--- config.mk ---
export PLATFORM = asap7
export DESIGN_NAME = led_blink_ctrl_flat
export DESIGN_NICKNAME = d
export VERILOG_FILES = /design/src/rtl/led_blink_pkg.sv /design/src/rtl/led_blink_if.sv /design/src/rtl/blink_channel.sv /design/src/rtl/led_blink_ctrl.sv /design/src/flat_wrapper.sv
export SDC_FILE = /design/constraint.sdc
export NUM_CORES = 1
export LEC_CHECK = 0
export BUFFER_PORTS_ARGS = -buffer_cell BUFx4_ASAP7_75t_R
export CAP_MARGIN = 20
export CORE_AREA = 0.5 0.5 19.2 19.4
export CORNER = TC
export DETAILED_ROUTE_END_ITERATION = 16
export DIE_AREA = 0 0 19.7 19.9
export HOLD_SLACK_MARGIN = 6.0
export SETUP_SLACK_MARGIN = 15.0
export SYNTH_ARGS = -nofsm -noshare
export SYNTH_HDL_FRONTEND = slang
export SYNTH_SLANG_ARGS = --single-unit
--- constraint.sdc ---
# times in ps, capacitances in fF
create_clock -name clk -period 560 [get_ports clk]
set_clock_uncertainty 10 [all_clocks]
set_input_delay 84 -clock clk [delete_from_list [all_inputs] [get_ports clk]]
set_output_delay 84 -clock clk [all_outputs]
set_load 2 [all_outputs]
--- src/rtl/led_blink_pkg.sv ---
// Shared register addresses and types for the LED blink controller.
package led_blink_pkg;

    localparam logic [4:0] ADDR_CTRL    = 5'd0;
    localparam logic [4:0] ADDR_PERIOD0 = 5'd1;
    localparam logic [4:0] ADDR_STATUS  = 5'd5;

    localparam int N_LED = 4;

    typedef logic [15:0] period_t;

endpackage

--- src/rtl/led_blink_if.sv ---
// Register-slot bus between a host and the LED blink controller.
interface led_blink_if;

    logic        cs;
    logic        read;
    logic        write;
    logic [4:0]  addr;
    logic [31:0] wr_data;
    logic [31:0] rd_data;

    modport master (output cs, read, write, addr, wr_data, input rd_data);
    modport slave  (input cs, read, write, addr, wr_data, output rd_data);

endinterface

--- src/rtl/blink_channel.sv ---
// One LED channel: counts blink ticks and toggles its LED every PERIOD ticks.
module blink_channel
    import led_blink_pkg::*;
(
    input  logic    clk,
    input  logic    rst,
    input  logic    tick,
    input  logic    en,
    input  period_t period,
    input  logic    load,
    output logic    led
);

    period_t cnt;

    // A stopped channel (disabled or zero period) is forced dark; a load
    // restarts the count without touching the LED and beats a coincident tick.
    always_ff @(posedge clk or negedge rst) begin
        if (!rst) begin
            cnt <= '0;
            led <= 1'b0;
        end else if (!en || period == '0) begin
            cnt <= '0;
            led <= 1'b0;
        end else if (load) begin
            cnt <= '0;
        end else if (tick) begin
            if (cnt == period - 16'd1) begin
                cnt <= '0;
                led <= ~led;
            end else begin
                cnt <= cnt + 16'd1;
            end
        end
    end

endmodule

--- src/rtl/led_blink_ctrl.sv ---
// LED blink controller: prescaler, register file, read mux and four blink channels.
module led_blink_ctrl #(
    parameter int TICK_DIV = 100000,
    parameter int N_LED    = 4
) (
    input  logic             clk,
    input  logic             rst,
    led_blink_if.slave       bus,
    output logic [N_LED-1:0] led
);

    import led_blink_pkg::*;

    localparam int PW = $clog2(TICK_DIV);

    logic [PW-1:0]    pre_cnt;
    logic             tick;
    logic             wr_en;
    logic [N_LED-1:0] en_mask;
    logic [N_LED-1:0] en_next;
    logic [N_LED-1:0] period_wr;
    logic [N_LED-1:0] load;
    period_t          period [N_LED];
    logic             unused_bits;

    assign wr_en       = bus.cs && bus.write;
    assign tick        = (pre_cnt == PW'(TICK_DIV - 1));
    assign unused_bits = ^{bus.read, bus.wr_data[31:16]};

    always_ff @(posedge clk or negedge rst) begin
        if (!rst) begin
            pre_cnt <= '0;
        end else if (tick) begin
            pre_cnt <= '0;
        end else begin
            pre_cnt <= pre_cnt + PW'(1);
        end
    end

    // Channels see the enable mask as it will be after this edge, so a disable
    // darkens the LED on the write edge and a 0->1 enable restarts the count.
    always_comb begin
        en_next   = en_mask;
        period_wr = '0;
        if (wr_en && bus.addr == ADDR_CTRL) begin
            en_next = bus.wr_data[N_LED-1:0];
        end
        for (int i = 0; i < N_LED; i++) begin
            if (wr_en && bus.addr == ADDR_PERIOD0 + 5'(i)) begin
                period_wr[i] = 1'b1;
            end
        end
        load = period_wr | (en_next & ~en_mask);
    end

    always_ff @(posedge clk or negedge rst) begin
        if (!rst) begin
            en_mask <= '0;
            for (int i = 0; i < N_LED; i++) begin
                period[i] <= '0;
            end
        end else begin
            en_mask <= en_next;
            for (int i = 0; i < N_LED; i++) begin
                if (period_wr[i]) begin
                    period[i] <= bus.wr_data[15:0];
                end
            end
        end
    end

    always_comb begin
        bus.rd_data = '0;
        if (bus.addr == ADDR_CTRL) begin
            bus.rd_data[N_LED-1:0] = en_mask;
        end else if (bus.addr == ADDR_STATUS) begin
            bus.rd_data[2*N_LED-1:0] = {en_mask, led};
        end else begin
            for (int i = 0; i < N_LED; i++) begin
                if (bus.addr == ADDR_PERIOD0 + 5'(i)) begin
                    bus.rd_data[15:0] = period[i];
                end
            end
        end
    end

    for (genvar g = 0; g < N_LED; g++) begin : g_ch
        blink_channel u_ch (
            .clk    (clk),
            .rst    (rst),
            .tick   (tick),
            .en     (en_next[g]),
            .period (period[g]),
            .load   (load[g]),
            .led    (led[g])
        );
    end

endmodule
--- src/flat_wrapper.sv ---
// flat-port wrapper written by rule: the top's interface ports become plain ports
module led_blink_ctrl_flat import led_blink_pkg::*;
#(
    parameter int TICK_DIV = 100000,
    parameter int N_LED    = 4
)
  (clk, rst, led, bus_cs, bus_read, bus_write, bus_addr, bus_wr_data, bus_rd_data);
  led_blink_if bus_i ();
  input  logic clk;
  input  logic rst;
  output logic [N_LED-1:0] led;
  input wire logic [$bits(bus_i.cs)-1:0] bus_cs;
  input wire logic [$bits(bus_i.read)-1:0] bus_read;
  input wire logic [$bits(bus_i.write)-1:0] bus_write;
  input wire logic [$bits(bus_i.addr)-1:0] bus_addr;
  input wire logic [$bits(bus_i.wr_data)-1:0] bus_wr_data;
  output wire logic [$bits(bus_i.rd_data)-1:0] bus_rd_data;
  assign bus_i.cs = bus_cs;
  assign bus_i.read = bus_read;
  assign bus_i.write = bus_write;
  assign bus_i.addr = bus_addr;
  assign bus_i.wr_data = bus_wr_data;
  assign bus_rd_data = bus_i.rd_data;
  led_blink_ctrl #(.TICK_DIV(TICK_DIV), .N_LED(N_LED)) u_core (.clk(clk), .rst(rst), .bus(bus_i), .led(led));
endmodule
# After elaboration in Yosys (flattened, before gate mapping)
# Cells that the tools add are included.
[op_classes]
add_sub_neg = 9
n_eq_ne = 14
muxes = 46
n_bitwise = 7
reduce_logical = 35
[ops]
columns = ["operator", "count"]
rows = [
  ["$mux W16", 20],
  ["$add A16 B1 Y16 const B", 4],
  ["$eq A16 B16 Y1", 4],
  ["$logic_not A16 Y1", 4],
  ["$sub A16 B1 Y16 const B", 4],
  ["$mux W1", 20],
  ["$add A17 B1 Y17 const B", 1],
  ["$eq A17 B17 Y1 const B", 1],
  ["$mux W17", 1],
  ["$mux W8", 2],
  ["$reduce_bool A2 Y1", 8],
  ["$mux W12", 1],
  ["$reduce_and A3 Y1", 4],
  ["$reduce_bool A3 Y1", 4],
  ["$eq A5 B2 Y1 const B", 2],
  ["$eq A5 B3 Y1 const B", 2],
  ["$mux W4", 2],
  ["$ne A2 B2 Y1 const B", 4],
  ["$logic_and A1 B1 Y1", 6],
  ["$eq A5 B1 Y1 const B", 1],
  ["$logic_not A5 Y1", 1],
  ["$and A4 B4 Y4", 1],
  ["$logic_not A1 Y1", 4],
  ["$logic_or A1 B1 Y1", 4],
  ["3 further kinds", 6],
]
[totals]
reg_bits = 153
inputBits = 42
out_inout_bits = 36
elab_cells = 125

# Depth between registers and ports, before layout
# Gate-level depths: netlist of the first run.
[logic_depth]
depth_word = 7
mapped_depth = 12
mapped_depth_nobuf = 8

# Cells and area by module
# From an unflattened synthesis of the first run, not the netlist that was laid out.
[hier_totals]
cells_unflattened = 1212
hier_area_um2 = 159.068
[by_module_without_submodules]
columns = ["mod", "instances", "cells_each", "area_per_inst_um2", "seq_area_each_um2"]
rows = [
  ["blink_channel", 4, 185, 23.430, 6.444],
  ["led_blink_ctrl", 1, 472, 65.348, 32.222],
]

# Least setup slack after synthesis of the first run
# Ideal clock, no wire load.
[synth_path]
path_type = "input port to flip-flop"
start = "input bus_addr[1]"
end = "register u_core.g_ch[0].u_ch.cnt[15]"
setup_time_ps = 18.8
arrival_ps = 401.0
t_required_ps = 531.2
slack_ps = 130.3
cell_stages = 10
path_buffers = 2
path_cell_list = "OR5x1 BUFx2 OR3x1 AOI21x1 NOR2x1 AO21x1 BUFx2 OR5x1 XOR2x2 AND2x2"
[synth_between]
elab_chain_cells = 7
elab_cells_between_ends = 13
classes_between = "1 x eq/ne; 4 x mux; 2 x bitwise; 6 x reduce/logical"
[synth_lines]
columns = ["item", "line", "source"]
rows = [
  ["start, declared", "flat_wrapper.sv:15", "input wire logic [$bits(bus_i.addr)-1:0] bus_addr;"],
  ["$logic_not A5 Y1", "led_blink_ctrl.sv:45", "if (wr_en && bus.addr == ADDR_CTRL) begin"],
  ["$logic_and A1 B1 Y1", "led_blink_ctrl.sv:45", ""],
  ["$mux W4", "led_blink_ctrl.sv:45", ""],
  ["$and A4 B4 Y4", "led_blink_ctrl.sv:53", "load = period_wr | (en_next & ~en_mask);"],
  ["$or A4 B4 Y4", "led_blink_ctrl.sv:53", ""],
  ["$mux W16", "blink_channel.sv:25", "end else if (load) begin"],
  ["$mux W16", "blink_channel.sv:22", "end else if (!en || period == '0) begin"],
  ["end signal, assigned", "blink_channel.sv:32", "cnt <= cnt + 16'd1;"],
  ["end, declared", "blink_channel.sv:14", "period_t cnt;"],
]
# Parallel ways exist; a longest one is shown, timed or not.
# A chain may end at the register's enable or synchronous reset.

# Worst setup path after layout of the first run
[layout_path]
start = "register u_core.period[17] (netlist name)"
end = "register u_core.g_ch[2].u_ch.cnt[14]"
[layout_between]
elab_chain_cells = 6
elab_cells_between_ends = 9
classes_between = "1 x add/sub; 1 x eq/ne; 4 x mux; 3 x reduce/logical"
[layout_lines]
columns = ["item", "line", "source"]
rows = [
  ["start, declared", "led_blink_ctrl.sv:23", "period_t period [N_LED];"],
  ["start signal, assigned by index", "led_blink_ctrl.sv:66", "period[i] <= bus.wr_data[15:0];"],
  ["$sub A16 B1 Y16", "blink_channel.sv:28", "if (cnt == period - 16'd1) begin"],
  ["$eq A16 B16 Y1", "blink_channel.sv:28", ""],
  ["$mux W16", "blink_channel.sv:28", ""],
  ["$mux W16", "blink_channel.sv:27", "end else if (tick) begin"],
  ["$mux W16", "blink_channel.sv:25", ""],
  ["$mux W16", "blink_channel.sv:22", ""],
  ["end signal, assigned", "blink_channel.sv:32", ""],
  ["end, declared", "blink_channel.sv:14", ""],
]
# Parallel ways exist; a longest one is shown, timed or not. The select of a mux whose other input is x is not followed.

==> impl_results.md, run 1 <==
* Gpl congestion at 0.567
* DRT antenna net count at 0
* Tmin final at 467 ps
* Tcrit/Tclk final at 83.4%
* Die ar. at 392 um2
* Post-cts sizing count at 0
* RSZ-0062 raised after global routing: no
* VDD IR-drop max at 2.12 mV
* CTS Hold Buffers Added at 0
* #FFs+latches synth at 153
* Count of cell types in the netlist at 35
* WP data required at 629 ps
* CP dominant cell by count: AND4x1
* Worst Setup End Kind: flip-flop
* DRC at 0
* CTS Buf Count at 17
* Number of max-cap violations at 0
* Fin nets at 1321
* Critical path arrival at 536 ps
* GR Util All Layers at 10.4%
* WL M3 at 1.68 mm
* Fmax at 2.14 GHz
* Clk slew on worst S/H paths at 19 ps
* Register area share after synthesis at 37.3%
* Worst Hold Class: in2reg
* WS Path Type: reg2reg
* Die height at 19.9 um
* Number of post-CTS setup repair buffers at 0
* PD cells at 4880 mW/mm2
* Max Transition Viols Final at 0
* Vias in the first global route at 9513
* Final Setup Violations at 0
* Hpwl dp at 2.49 mm
* Routed vias at 10791
* Routed len/inst at 2.33 um
* I/O Buffers at 44
* M4 wire length at 212 um
* Iteration-0 DRC Markers at 255
* Largest net degree at the start of global routing at 64
* Critical path's slowest cell: DFFASRHQNx1
* Most used flip-flop cell after synthesis: DFFASRHQNx1
* Total Neg Setup Slack at 0 ps
* WL final at 3.33 mm
* Die Width at 19.7 um
* CP peak stage delay at 97 ps
* Global route total overflow at 0
* Ys async rst share at 100%
* Core Area at 347 um2
* Pre-antenna DRT Iters at 4
* Synth Cell Area at 155 um2
* Htree depth at 4
* Yosys warnings at 1
* Post-Place Worst Slack at 64.3 ps
* Crit path launch type: flip-flop
* CTS Sinks at 153
* Syn avg cell area at 0.138 um2
* Max Used Layer: M5
* Synth Instances at 1123
* Worst Max-Slew Pin Slew at 160 ps
* I/O pin total at 78
* Rows at 69
* N_diodes at 0
* Starting Density at 44.7%
* Vias per cell at 7.55
* M2 Wirelength at 1.34 mm
* CTS root buf: BUFx4
* Clk buf depth at 2
* Leakage at 0.132 uW
* Share of cells above drive strength 1 at 27.4%
* Worst setup margin at 93.1 ps
* CP Cell Sequence: AND4x1, AND5x1, AND4x1, OR4x1, AND4x1, AO21x1, AOI21x1, AO21x1
* CTS tree: built
* Final-report hold violation count at 0
* Later-pin clock latency in the skew report at 88 ps
* Final core occ at 49.2%
* Area Overhead vs Synth at 9.90%
* Slew headroom at 50.2%
* Outcome: completed
* First-pass GRT wire length at 5.08 mm
* CP Max Fanout at 13
==> worst paths after layout <==
check,startpoint,endpoint,slack (ps),cells after the start
max in group asynchronous,rst,u_core.g_ch[2].u_ch.cnt[9],376,3
min,bus_wr_data[4],u_core.period[36],19,2
max reg2reg,u_core.period[17],u_core.g_ch[2].u_ch.cnt[14],93,8
min reg2reg,u_core.pre_cnt[0],u_core.pre_cnt[0],52,0
max,u_core.period[17],u_core.g_ch[2].u_ch.cnt[14],93,8
min in group asynchronous,rst,u_core.pre_cnt[12],22,2
==> cells in the mapped netlist (23+ instances only) <==
cell | instances | area (um2)
NOR2x1 | 83 | 7.26
BUFx2 | 78 | 5.69
INVx1 | 69 | 3.02
AO21x1 | 97 | 8.49
NAND2x1 | 59 | 5.16
OAI21x1 | 27 | 3.15
AOI21x1 | 26 | 3.03
XOR2x2 | 55 | 8.82
AND2x2 | 48 | 4.20
OA22x2 | 26 | 3.79
AND4x1 | 27 | 2.76
OR3x1 | 64 | 5.60
AND3x1 | 73 | 6.39
OR4x1 | 23 | 2.35
OA21x2 | 35 | 3.57
OR2x2 | 24 | 2.10
XNOR2x2 | 54 | 8.66
DFFASRHQNx1 | 153 | 58.0
==> routing by layer <==
metal | global-route usage, % | up-vias
M5 | 2.80 | 0
M3 | 21.2 | 447
M1 | - | 4021
M7 | 0 | -
M2 | 24.9 | 6248
M6 | 0 | 0
M4 | 2.13 | 75
==> cell families (layout without fill, tap and decap cells) <==
logic type / Yosys count / after routing / share of synthesized area (%)
compound gates: 250 / 250 / 17.6
xor+xnor: 109 / 109 / 11.3
buf+inv: 158 / 160 / 6.22
flops: 153 / 153 / 37.3
other cells: 2 / 169 / 0.0563
simple gates: 451 / 451 / 27.5
==> flip-flops by register name, summed over array words and instances, names as in the netlist <==
name                  cells
u_core.pre_cnt           17
u_core.period            64
u_core.en_mask            4
u_core.g_ch.u_ch.led      4
u_core.g_ch.u_ch.cnt     64
==> layout make-up <==
class / instances / area [um2]
timing repair buffer: 59 / 5.85
inverter: 69 / 3.02
multi-input combinational: 810 / 87.5
clock inverter: 12 / 1.15
tap: 138 / 4.02
fill: 1867 / 176
clock buffer: 20 / 3.69
tie: 169 / 7.39
sequential: 153 / 58.0
==> cell usage in the layout, fill, tap and decap left out, types with 12 or more instances in the layout <==
cell	netlist	final
AND3x1	73	73
AND5x1	15	15
OA21x2	35	35
INVx1	69	69
OR2x2	24	24
OR4x1	23	23
AND2x2	48	48
AND4x1	27	27
AO21x1	97	97
TIELOx1	1	16
NOR2x1	83	83
NAND2x1	59	59
XNOR2x2	54	54
OA211x2	16	16
AOI21x1	26	26
OR5x1	12	12
BUFx4	0	45
OAI21x1	27	27
DFFASRHQNx1	153	153
BUFx3	11	13
OA22x2	26	26
OR3x1	64	64
TIEHIx1	1	153
XOR2x2	55	55
BUFx10	0	16
OAI22x1	17	17
==> through the flow <==
stage	cell area, um2	total power, uW	cells	hold slack [ps]
2_1_floorplan	163	517	1290	45.2
3_3_place_gp	166	549	1397	47.6
3_5_place_dp	166	551	1397	48.6
4_1_cts	171	836	1429	7.97
5_1_grt	171	859	1430	11.8
6_report	171	832	1430	18.8
==> worst max-delay path: cells and delay by family, from the launching register on <==
kind | cells | cell delay, ps
flip-flops | 1 | 97
AO/OA/AOI/OAI | 3 | 135
AND/OR/NAND/NOR | 5 | 206
==> where the power goes <==
| part | leakage (uW) | internal, uW | switching (uW) | total [uW] |
|---|---|---|---|---|
| Clock | 0.00681 | 146 | 140 | 285 |
| Sequential | 0.0255 | 275 | 66.9 | 342 |
| Combinational | 0.0999 | 111 | 93.7 | 204 |
Power figures use the tool's default switching activity.
==> run 2, diff against run 1 <==
--- a/config.mk
+++ b/config.mk
@@ -5,12 +5,13 @@
 export SDC_FILE = /design/constraint.sdc
 export NUM_CORES = 1
 export LEC_CHECK = 0
+export ABC_AREA = 1
 export BUFFER_PORTS_ARGS = -buffer_cell BUFx4_ASAP7_75t_R
 export CAP_MARGIN = 20
-export CORE_AREA = 0.5 0.5 19.2 19.4
+export CORE_AREA = 0.5 0.5 20.5 20.7
 export CORNER = TC
 export DETAILED_ROUTE_END_ITERATION = 16
-export DIE_AREA = 0 0 19.7 19.9
+export DIE_AREA = 0 0 21 21.2
 export HOLD_SLACK_MARGIN = 6.0
 export SETUP_SLACK_MARGIN = 15.0
 export SYNTH_ARGS = -nofsm -noshare
==> constraint.sdc (replaced) <==
# times in ps, capacitances in fF
create_clock -name clk -period 450 [get_ports clk]
set_clock_uncertainty 10 [all_clocks]
set_input_delay 67.5 -clock clk [delete_from_list [all_inputs] [get_ports clk]]
set_output_delay 67.5 -clock clk [all_outputs]
set_load 2 [all_outputs]
==> run 2 against run 1 <==
Effect of this change: worst setup slack worse by 56 ps; synthesized cell count is 23% higher; fmax is 13% higher; hold slack better by 0.65 ps; largest cell class unchanged.
==> impl_results.md, run 2 <==
* Iteration-0 DRC Markers at 251 (was 255)
* R2r setup slk at 37 ps (was 93 ps)
* Final Setup Violations at 0 (unchanged)
* CTS tree: built (unchanged)
* CTS Buf Count at 17 (unchanged)
* Tcrit/Tclk final at 91.7% (was 83.4%)
* First-pass GRT wire length at 5.82 mm (was 5.08 mm)
* Later-pin clock latency in the skew report at 90 ps (was 88 ps)
* Worst Hold Class: in2reg (unchanged)
* Switching Share at 39.1% (was 36.1%)
* CTS Sinks at 153 (unchanged)
* Most used flip-flop cell after synthesis: DFFASRHQNx1 (unchanged)
* Worst Max-Slew Pin Slew at 201 ps (was 160 ps)
* Ys async rst share at 100% (unchanged)
* VDD IR-drop max at 2.76 mV (was 2.12 mV)
* RSZ-0062 raised after global routing: no (unchanged)
* Synth Cell Area at 178 um2 (was 155 um2)
* FF-to-FF End: u_core.g_ch[2].u_ch.cnt[3] (was u_core.g_ch[2].u_ch.cnt[14])
* Multi-input logic area at 106 um2 (was 87.5 um2)
* Leakage at 0.147 uW (was 0.132 uW)
* Combinational Power Share at 36.8% (was 24.6%)
* Critical path arrival at 472 ps (was 536 ps)
* CTS root buf: BUFx4 (unchanged)
* Htree depth at 4 (unchanged)
* Count of cell types in the netlist at 39 (was 35)
* Worst r2r path cells at 10 (was 8)
* Hpwl dp at 2.99 mm (was 2.49 mm)
* Xor/xnor share of the synthesized area at 11.4% (was 11.3%)
* Clk slew on worst S/H paths at 17 ps (was 19 ps)
* Simple-Gate Fraction of Synth Area at 32.9% (was 27.5%)
* Yosys top cell by area: DFFASRHQNx1 (unchanged)
* Die ar. at 445 um2 (was 392 um2)
* Pre-antenna DRT Iters at 4 (unchanged)
* Starting Density at 44.7% (about the same)
* Die height at 21.2 um (was 19.9 um)
* Adder-Cell Fraction of Synth Area at 0% (unchanged)
* DRC at 0 (unchanged)
* CP Max Fanout at 12 (was 13)
* I/O pin total at 78 (unchanged)
* Non-filler instance count after layout at 1774 (was 1430)
* Hold_sp: bus_wr_data[12] (was bus_wr_data[4])
* Most frequent cells in the layout: 199 x INVx1, 192 x NOR2x1, 153 x DFFASRHQNx1, 153 x TIEHIx1, 146 x NAND2x1 (was 153 x DFFASRHQNx1, 153 x TIEHIx1, 97 x AO21x1)
* Rows at 74 (was 69)
* Post-synth top cells: 199 x INVx1, 192 x NOR2x1, 153 x DFFASRHQNx1 (was 153 x DFFASRHQNx1, 97 x AO21x1, 83 x NOR2x1)
* Routed len/inst at 2.13 um (was 2.33 um)
* Number of max-cap violations at 0 (unchanged)
* Synth top area share at 32.6% (was 37.3%)
* Clock power share at 31.1% (was 34.3%)
* Yosys warnings at 1 (unchanged)
* Post-cts sizing count at 0 (unchanged)
* Slew headroom at 37.3% (was 50.2%)
* Switching pwr at 463 uW (was 300 uW)
* Largest net degree at the start of global routing at 67 (was 64)
* Final-report hold violation count at 0 (unchanged)
* I/O Buffers at 44 (unchanged)
* Register area share after synthesis at 32.6% (was 37.3%)
* WS Path Type: reg2reg (unchanged)
* Max Transition Viols Final at 0 (unchanged)
* Largest cells by area after synthesis: DFFASRHQNx1 33%, NOR2x1 9.4%, XOR2x2 7.8% (was DFFASRHQNx1 37%, XOR2x2 5.7%, XNOR2x2 5.6%)
* Hold Path End: u_core.period[12] (was u_core.period[36])
* Worst r2r src: u_core.period[20] (was u_core.period[17])
* Vias per cell at 6.75 (was 7.55)
* WL final at 3.77 mm (was 3.33 mm)
* Global route total overflow at 0 (unchanged)
* Largest registers: u_core.g_ch.u_ch.cnt x64, u_core.period x64, u_core.pre_cnt x17 (unchanged)
* Largest family of logic cells by synthesized area: simple AND/OR/NAND/NOR gates (unchanged)
* Fillers at 2150 (was 1867)
* Crit path launch type: flip-flop (unchanged)
* Share of cells above drive strength 1 at 22.6% (was 27.4%)
* Outcome: completed (unchanged)
* Clk buf depth at 2 (unchanged)
* PD cells at 5930 mW/mm2 (was 4880 mW/mm2)
* Tmin final at 413 ps (was 467 ps)
* Syn avg cell area at 0.129 um2 (was 0.138 um2)
* Vias in the first global route at 10965 (was 9513)
* Area Overhead vs Synth at 12.1% (was 9.90%)
* Gpl congestion at 0.579 (was 0.567)
* Compound-Gate Fraction of Synth Area at 15.0% (was 17.6%)
* Dpl cell area at 193 um2 (was 166 um2)
* Core Area at 398 um2 (was 347 um2)
* WP data required at 509 ps (was 629 ps)
* #FFs+latches synth at 153 (unchanged)
* Synth Instances at 1379 (was 1123)
* Placed Cells at 1717 (was 1397)
* Fmax at 2.42 GHz (was 2.14 GHz)
* Total Neg Setup Slack at 0 ps (unchanged)
* WHS Path Cells at 3 (was 2)
* Fin nets at 1655 (was 1321)
* Most common cell after layout, fill and taps aside: INVx1
* DRT antenna net count at 0 (unchanged)
* N_diodes at 0 (unchanged)
* Register Area at 58.0 um2 (unchanged)
* Routed vias at 11982 (was 10791)
* Design Area, Final at 200 um2 (was 171 um2)
* GR Util All Layers at 10.6% (was 10.4%)
* Most numerous cell in the Yosys netlist: INVx1 (was DFFASRHQNx1)
* Worst Setup End Kind: flip-flop (unchanged)
* Part of the power in registers at 32.1% (was 41.1%)
* Die Width at 21 um (was 19.7 um)
* Internal power at 720 uW (was 532 uW)
## run 2: layer usage
metal  vias up  global-route usage, %  wire length, um
M1        4639                      -                -
M2        6769                   24.7             1480
M3         504                   22.4             1960
M4          70                   2.69              279
M5           0                   1.99               62
M6           0                      0                0
M7           -                      0                0
## run 2: kinds of logic (layout without fill, tap and decap cells)
kind of cell	count (synthesis)	after routing
xor+xnor	126	126
other cells	2	169
compound gates	250	250
flops	153	153
simple gates	581	581
buf+inv	267	347
## run 2: metrics by stage
stage	util [%]	total power, uW	setup slack, ps	hold WS [ps]
floorplan	-	744	56.4	36.3
global placement	48.4	810	15.5	42.2
detailed placement	48.4	812	10.5	42.7
CTS	49.9	1180	23.5	9.41
global route	50.1	1230	17.4	9.93
finish	50.1	1180	37.2	19.4
## run 2: worst max-delay path by stage
| stage | from | to | slack [ps] | depth (start not counted) |
|---|---|---|---|---|
| 6_report | u_core.period[20] | u_core.g_ch[2].u_ch.cnt[3] | 37 | 10 |
| 4_1_cts | u_core.period[17] | u_core.g_ch[2].u_ch.cnt[3] | 24 | 11 |
| 5_1_grt | u_core.period[32] | u_core.g_ch[1].u_ch.cnt[13] | 17 | 12 |
| 3_3_place_gp | bus_addr[1] | u_core.g_ch[3].u_ch.cnt[3] | 15 | 12 |
| 2_1_floorplan | u_core.period[0] | u_core.g_ch[3].u_ch.cnt[3] | 56 | 13 |
| 3_5_place_dp | bus_addr[1] | u_core.g_ch[3].u_ch.cnt[3] | 11 | 12 |
## run 2: layout make-up
class / instances / area share, %
Sequential cell: 153 / 29.1
Clock inverter: 9 / 0.387
Multi-Input combinational cell: 957 / 52.8
Timing Repair Buffer: 112 / 5.24
Tie cell: 169 / 3.70
Inverter: 203 / 4.48
Clock buffer: 23 / 2.13
Tap cell: 148 / 2.16
## run 2: power groups by stage
| stage | clock (uW) | sequential [uW] | combinational (uW) |
|---|---|---|---|
| after CTS | 375 | 385 | 424 |
| after global placement | 0 | 391 | 418 |
| final | 368 | 380 | 435 |
| after detailed placement | 0 | 392 | 421 |
| after floorplan | 0 | 379 | 366 |
| after global routing | 388 | 383 | 456 |
## run 2: critical path, cell delays in order, from the launching register on
cell         delay (ps)
DFFASRHQNx1          85
NAND2x1              41
NOR2x1               40
NAND3x1              42
NOR3x1               24
OA21x2               33
NOR2x1               12
NOR2x1               14
AOI21x1              26
BUFx3                36
AO21x2               24
## run 2: what timing repair did
action	in CTS	in global routing
setup buffers	0	7
setup endpoints to repair	0	27
hold buffers	17	1
hold endpoints to repair	90	6
==> run 3, diff against run 2 <==
--- a/config.mk
+++ b/config.mk
@@ -5,14 +5,14 @@
 export SDC_FILE = /design/constraint.sdc
 export NUM_CORES = 1
 export LEC_CHECK = 0
-export ABC_AREA = 1
+export ABC_AREA = 0
 export BUFFER_PORTS_ARGS = -buffer_cell BUFx4_ASAP7_75t_R
 export CAP_MARGIN = 20
-export CORE_AREA = 0.5 0.5 20.5 20.7
+export CORE_AREA = 0.5 0.5 19.2 19.4
 export CORNER = TC
 export DETAILED_ROUTE_END_ITERATION = 16
-export DIE_AREA = 0 0 21 21.2
-export HOLD_SLACK_MARGIN = 6.0
+export DIE_AREA = 0 0 19.7 19.9
+export HOLD_SLACK_MARGIN = 2.0
 export SETUP_SLACK_MARGIN = 15.0
 export SYNTH_ARGS = -nofsm -noshare
 export SYNTH_HDL_FRONTEND = slang
==> run 3 against run 2 <==
Effect of this change: sequential power is 2% higher; highest routed layer unchanged; die area fell by 12%; global-route usage barely moved; critical path depth down 2; register-to-register slack got worse by 12 ps; fmax is 2.8% lower; largest power group is now registers.
==> impl_results.md, run 3 (synthesis results as in run 1) <==
* Starting Density at 44.7% (about the same)
* Share of cells above drive strength 1 at 31.0% (was 22.6%)
* Die height at 19.9 um (was 21.2 um)
* CP dominant cell by count: OR3x1 (was NOR2x1)
* Critical Path Stages at 8 (was 10)
* Critical path's top delay family: simple AND/OR/NAND/NOR gates (unchanged)
* CTS tree: built (unchanged)
* WL final at 3.40 mm (was 3.77 mm)
* Register Area at 58.0 um2 (unchanged)
* First-pass GRT wire length at 5.17 mm (was 5.82 mm)
* Worst r2r src: u_core.pre_cnt[1] (was u_core.period[20])
* M2 Wirelength at 1.36 mm (was 1.48 mm)
* Outcome: completed (unchanged)
* CTS Buf Count at 17 (unchanged)
* Die Width at 19.7 um (was 21 um)
* VDD IR-drop max at 2.57 mV (was 2.76 mV)
* WP data required at 506 ps (was 509 ps)
* Critical path's slowest cell: DFFASRHQNx1 (unchanged)
* Worst Hold Class: in2async (was in2reg)
* Worst Max-Slew Pin Slew at 241 ps (was 201 ps)
* Rows at 69 (was 74)
* Final Setup Violations at 0 (unchanged)
* Worst r2r path cells at 8 (was 10)
* PD cells at 6170 mW/mm2 (was 5930 mW/mm2)
* Pwr Total at 1090 uW (was 1180 uW)
* Tcrit/Tclk final at 94.4% (was 91.7%)
* FF-to-FF End: u_core.pre_cnt[15] (was u_core.g_ch[2].u_ch.cnt[3])
* Htree depth at 4 (unchanged)
* Crit path launch type: flip-flop (unchanged)
* WS Path Type: reg2reg (unchanged)
* Critical path arrival at 481 ps (was 472 ps)
* Die ar. at 392 um2 (was 445 um2)
* Most frequent cells in the layout: 153 x DFFASRHQNx1, 153 x TIEHIx1, 97 x AO21x1 (was 199 x INVx1, 192 x NOR2x1, 153 x DFFASRHQNx1, 153 x TIEHIx1, 146 x NAND2x1)
* M4 wire length at 249 um (was 279 um)
* Non-filler instance count after layout at 1497 (was 1774)
* CTS Sinks at 153 (unchanged)
* Pre-antenna DRT Iters at 4 (unchanged)
* Iteration-0 DRC Markers at 327 (was 251)
* Leakage at 0.142 uW (was 0.147 uW)
* Multi-input logic area at 87.5 um2 (was 106 um2)
* Worst Setup End Kind: flip-flop (unchanged)
* RSZ-0062 raised after global routing: no (unchanged)
* Fillers at 1901 (was 2150)
* Routed vias at 11091 (was 11982)
* CP startpoint: u_core.pre_cnt[1] (was u_core.period[20])
* Area Overhead vs Synth at 13.9% (was 12.1%)
* Core Area at 347 um2 (was 398 um2)
* CTS root buf: BUFx4 (unchanged)
* Gpl congestion at 0.574 (was 0.579)
* N_diodes at 0 (unchanged)
* GR Util All Layers at 10.7% (was 10.6%)
* Routed len/inst at 2.27 um (was 2.13 um)
* Vias in the first global route at 9731 (was 10965)
* Post-cts sizing count at 0 (unchanged)
* Vias per cell at 7.41 (was 6.75)
* Later-pin clock latency in the skew report at 87 ps (was 90 ps)
* Clk slew on worst S/H paths at 19 ps (was 17 ps)
* Max Transition Viols Final at 0 (unchanged)
* Hpwl dp at 2.60 mm (was 2.99 mm)
* Placed Cells at 1455 (was 1717)
* CP bufs+invs at 0 (was 1)
* Number of max-cap violations at 0 (unchanged)
* Fin nets at 1389 (was 1655)
* Fmax at 2.35 GHz (was 2.42 GHz)
* Largest net degree at the start of global routing at 72 (was 67)
* I/O Buffers at 44 (unchanged)
* CP peak stage delay at 73 ps (was 85 ps)
* Global route total overflow at 0 (unchanged)
* Slew headroom at 24.8% (was 37.3%)
* I/O pin total at 78 (unchanged)
* Final-report hold violation count at 0 (unchanged)
* CP Max Fanout at 4 (was 12)
* Clk buf depth at 2 (unchanged)
* WL M3 at 1.73 mm (was 1.96 mm)
* DRT antenna net count at 0 (unchanged)
* Total Neg Setup Slack at 0 ps (unchanged)
* Largest registers: u_core.g_ch.u_ch.cnt x64, u_core.period x64, u_core.pre_cnt x17 (unchanged)
* Tmin final at 425 ps (was 413 ps)
* CP Cell Sequence: OR5x1, OR3x1, OR3x1, OR3x1, OR3x1, OR3x1, XNOR2x2, AND2x2 (was NAND2x1, NOR2x1, NAND3x1, NOR3x1, OA21x2, NOR2x1, NOR2x1, AOI21x1, BUFx3, AO21x2)
* DRC at 0 (unchanged)
* R2r setup slk at 25 ps (was 37 ps)
-- run 3: layout make-up --
| class | count | area share [%] |
|---|---|---|
| sequential | 153 | 32.8 |
| clock inverter | 8 | 0.396 |
| multi-input combinational | 810 | 49.5 |
| clock buffer | 23 | 2.51 |
| tap | 138 | 2.27 |
| tie | 169 | 4.18 |
| timing repair buffer | 127 | 6.66 |
| inverter | 69 | 1.71 |
-- run 3: worst max-delay path by stage --
stage | endpoint | slack [ps]
after global routing | u_core.pre_cnt[15] | 16
after global placement | u_core.g_ch[0].u_ch.cnt[15] | 26
after floorplan | u_core.g_ch[1].u_ch.cnt[2] | 32
after CTS | u_core.pre_cnt[15] | 25
final | u_core.pre_cnt[15] | 25
after detailed placement | u_core.g_ch[0].u_ch.cnt[15] | 25
-- run 3: through the flow --
stage                     utilization (%)  cell area (um2)  worst slack (ps)  hold slack (ps)
after floorplan                         -              163              32.3             36.3
after global placement               49.3              171              25.8             57.5
after detailed placement             49.3              171              24.9             57.9
after CTS                            50.9              177              25.5             2.01
after global routing                 51.0              177              15.7             2.26
final                                51.0              177              25.1             3.55
-- run 3: worst reg2reg max path, stage delays in order (launching register included) --
cell	delay [ps]
DFFASRHQNx1	73
OR5x1	57
OR3x1	41
OR3x1	41
OR3x1	44
OR3x1	43
OR3x1	43
XNOR2x2	33
AND2x2	19
-- run 3: layer usage --
metal	track usage, %	part of all wire [%]	up-vias
M5	1.97	1.7	0
M6	0	0	0
M2	25.9	40	6353
M7	0	0	-
M4	1.78	7.3	64
M1	-	-	4156
M3	22.3	51	518
-- run 3: what timing repair did --
item,in CTS,in global routing
setup endpoints to repair,0,1
setup buffers,0,1
hold endpoints to repair,20,6
hold buffers,7,3
-- run 3: power by group --
| part | leakage, uW | internal, uW | switching (uW) | total, uW |
|---|---|---|---|---|
| logic | 0.109 | 166 | 162 | 327 |
| registers | 0.0255 | 343 | 45.7 | 388 |
| clock network | 0.00738 | 210 | 165 | 375 |
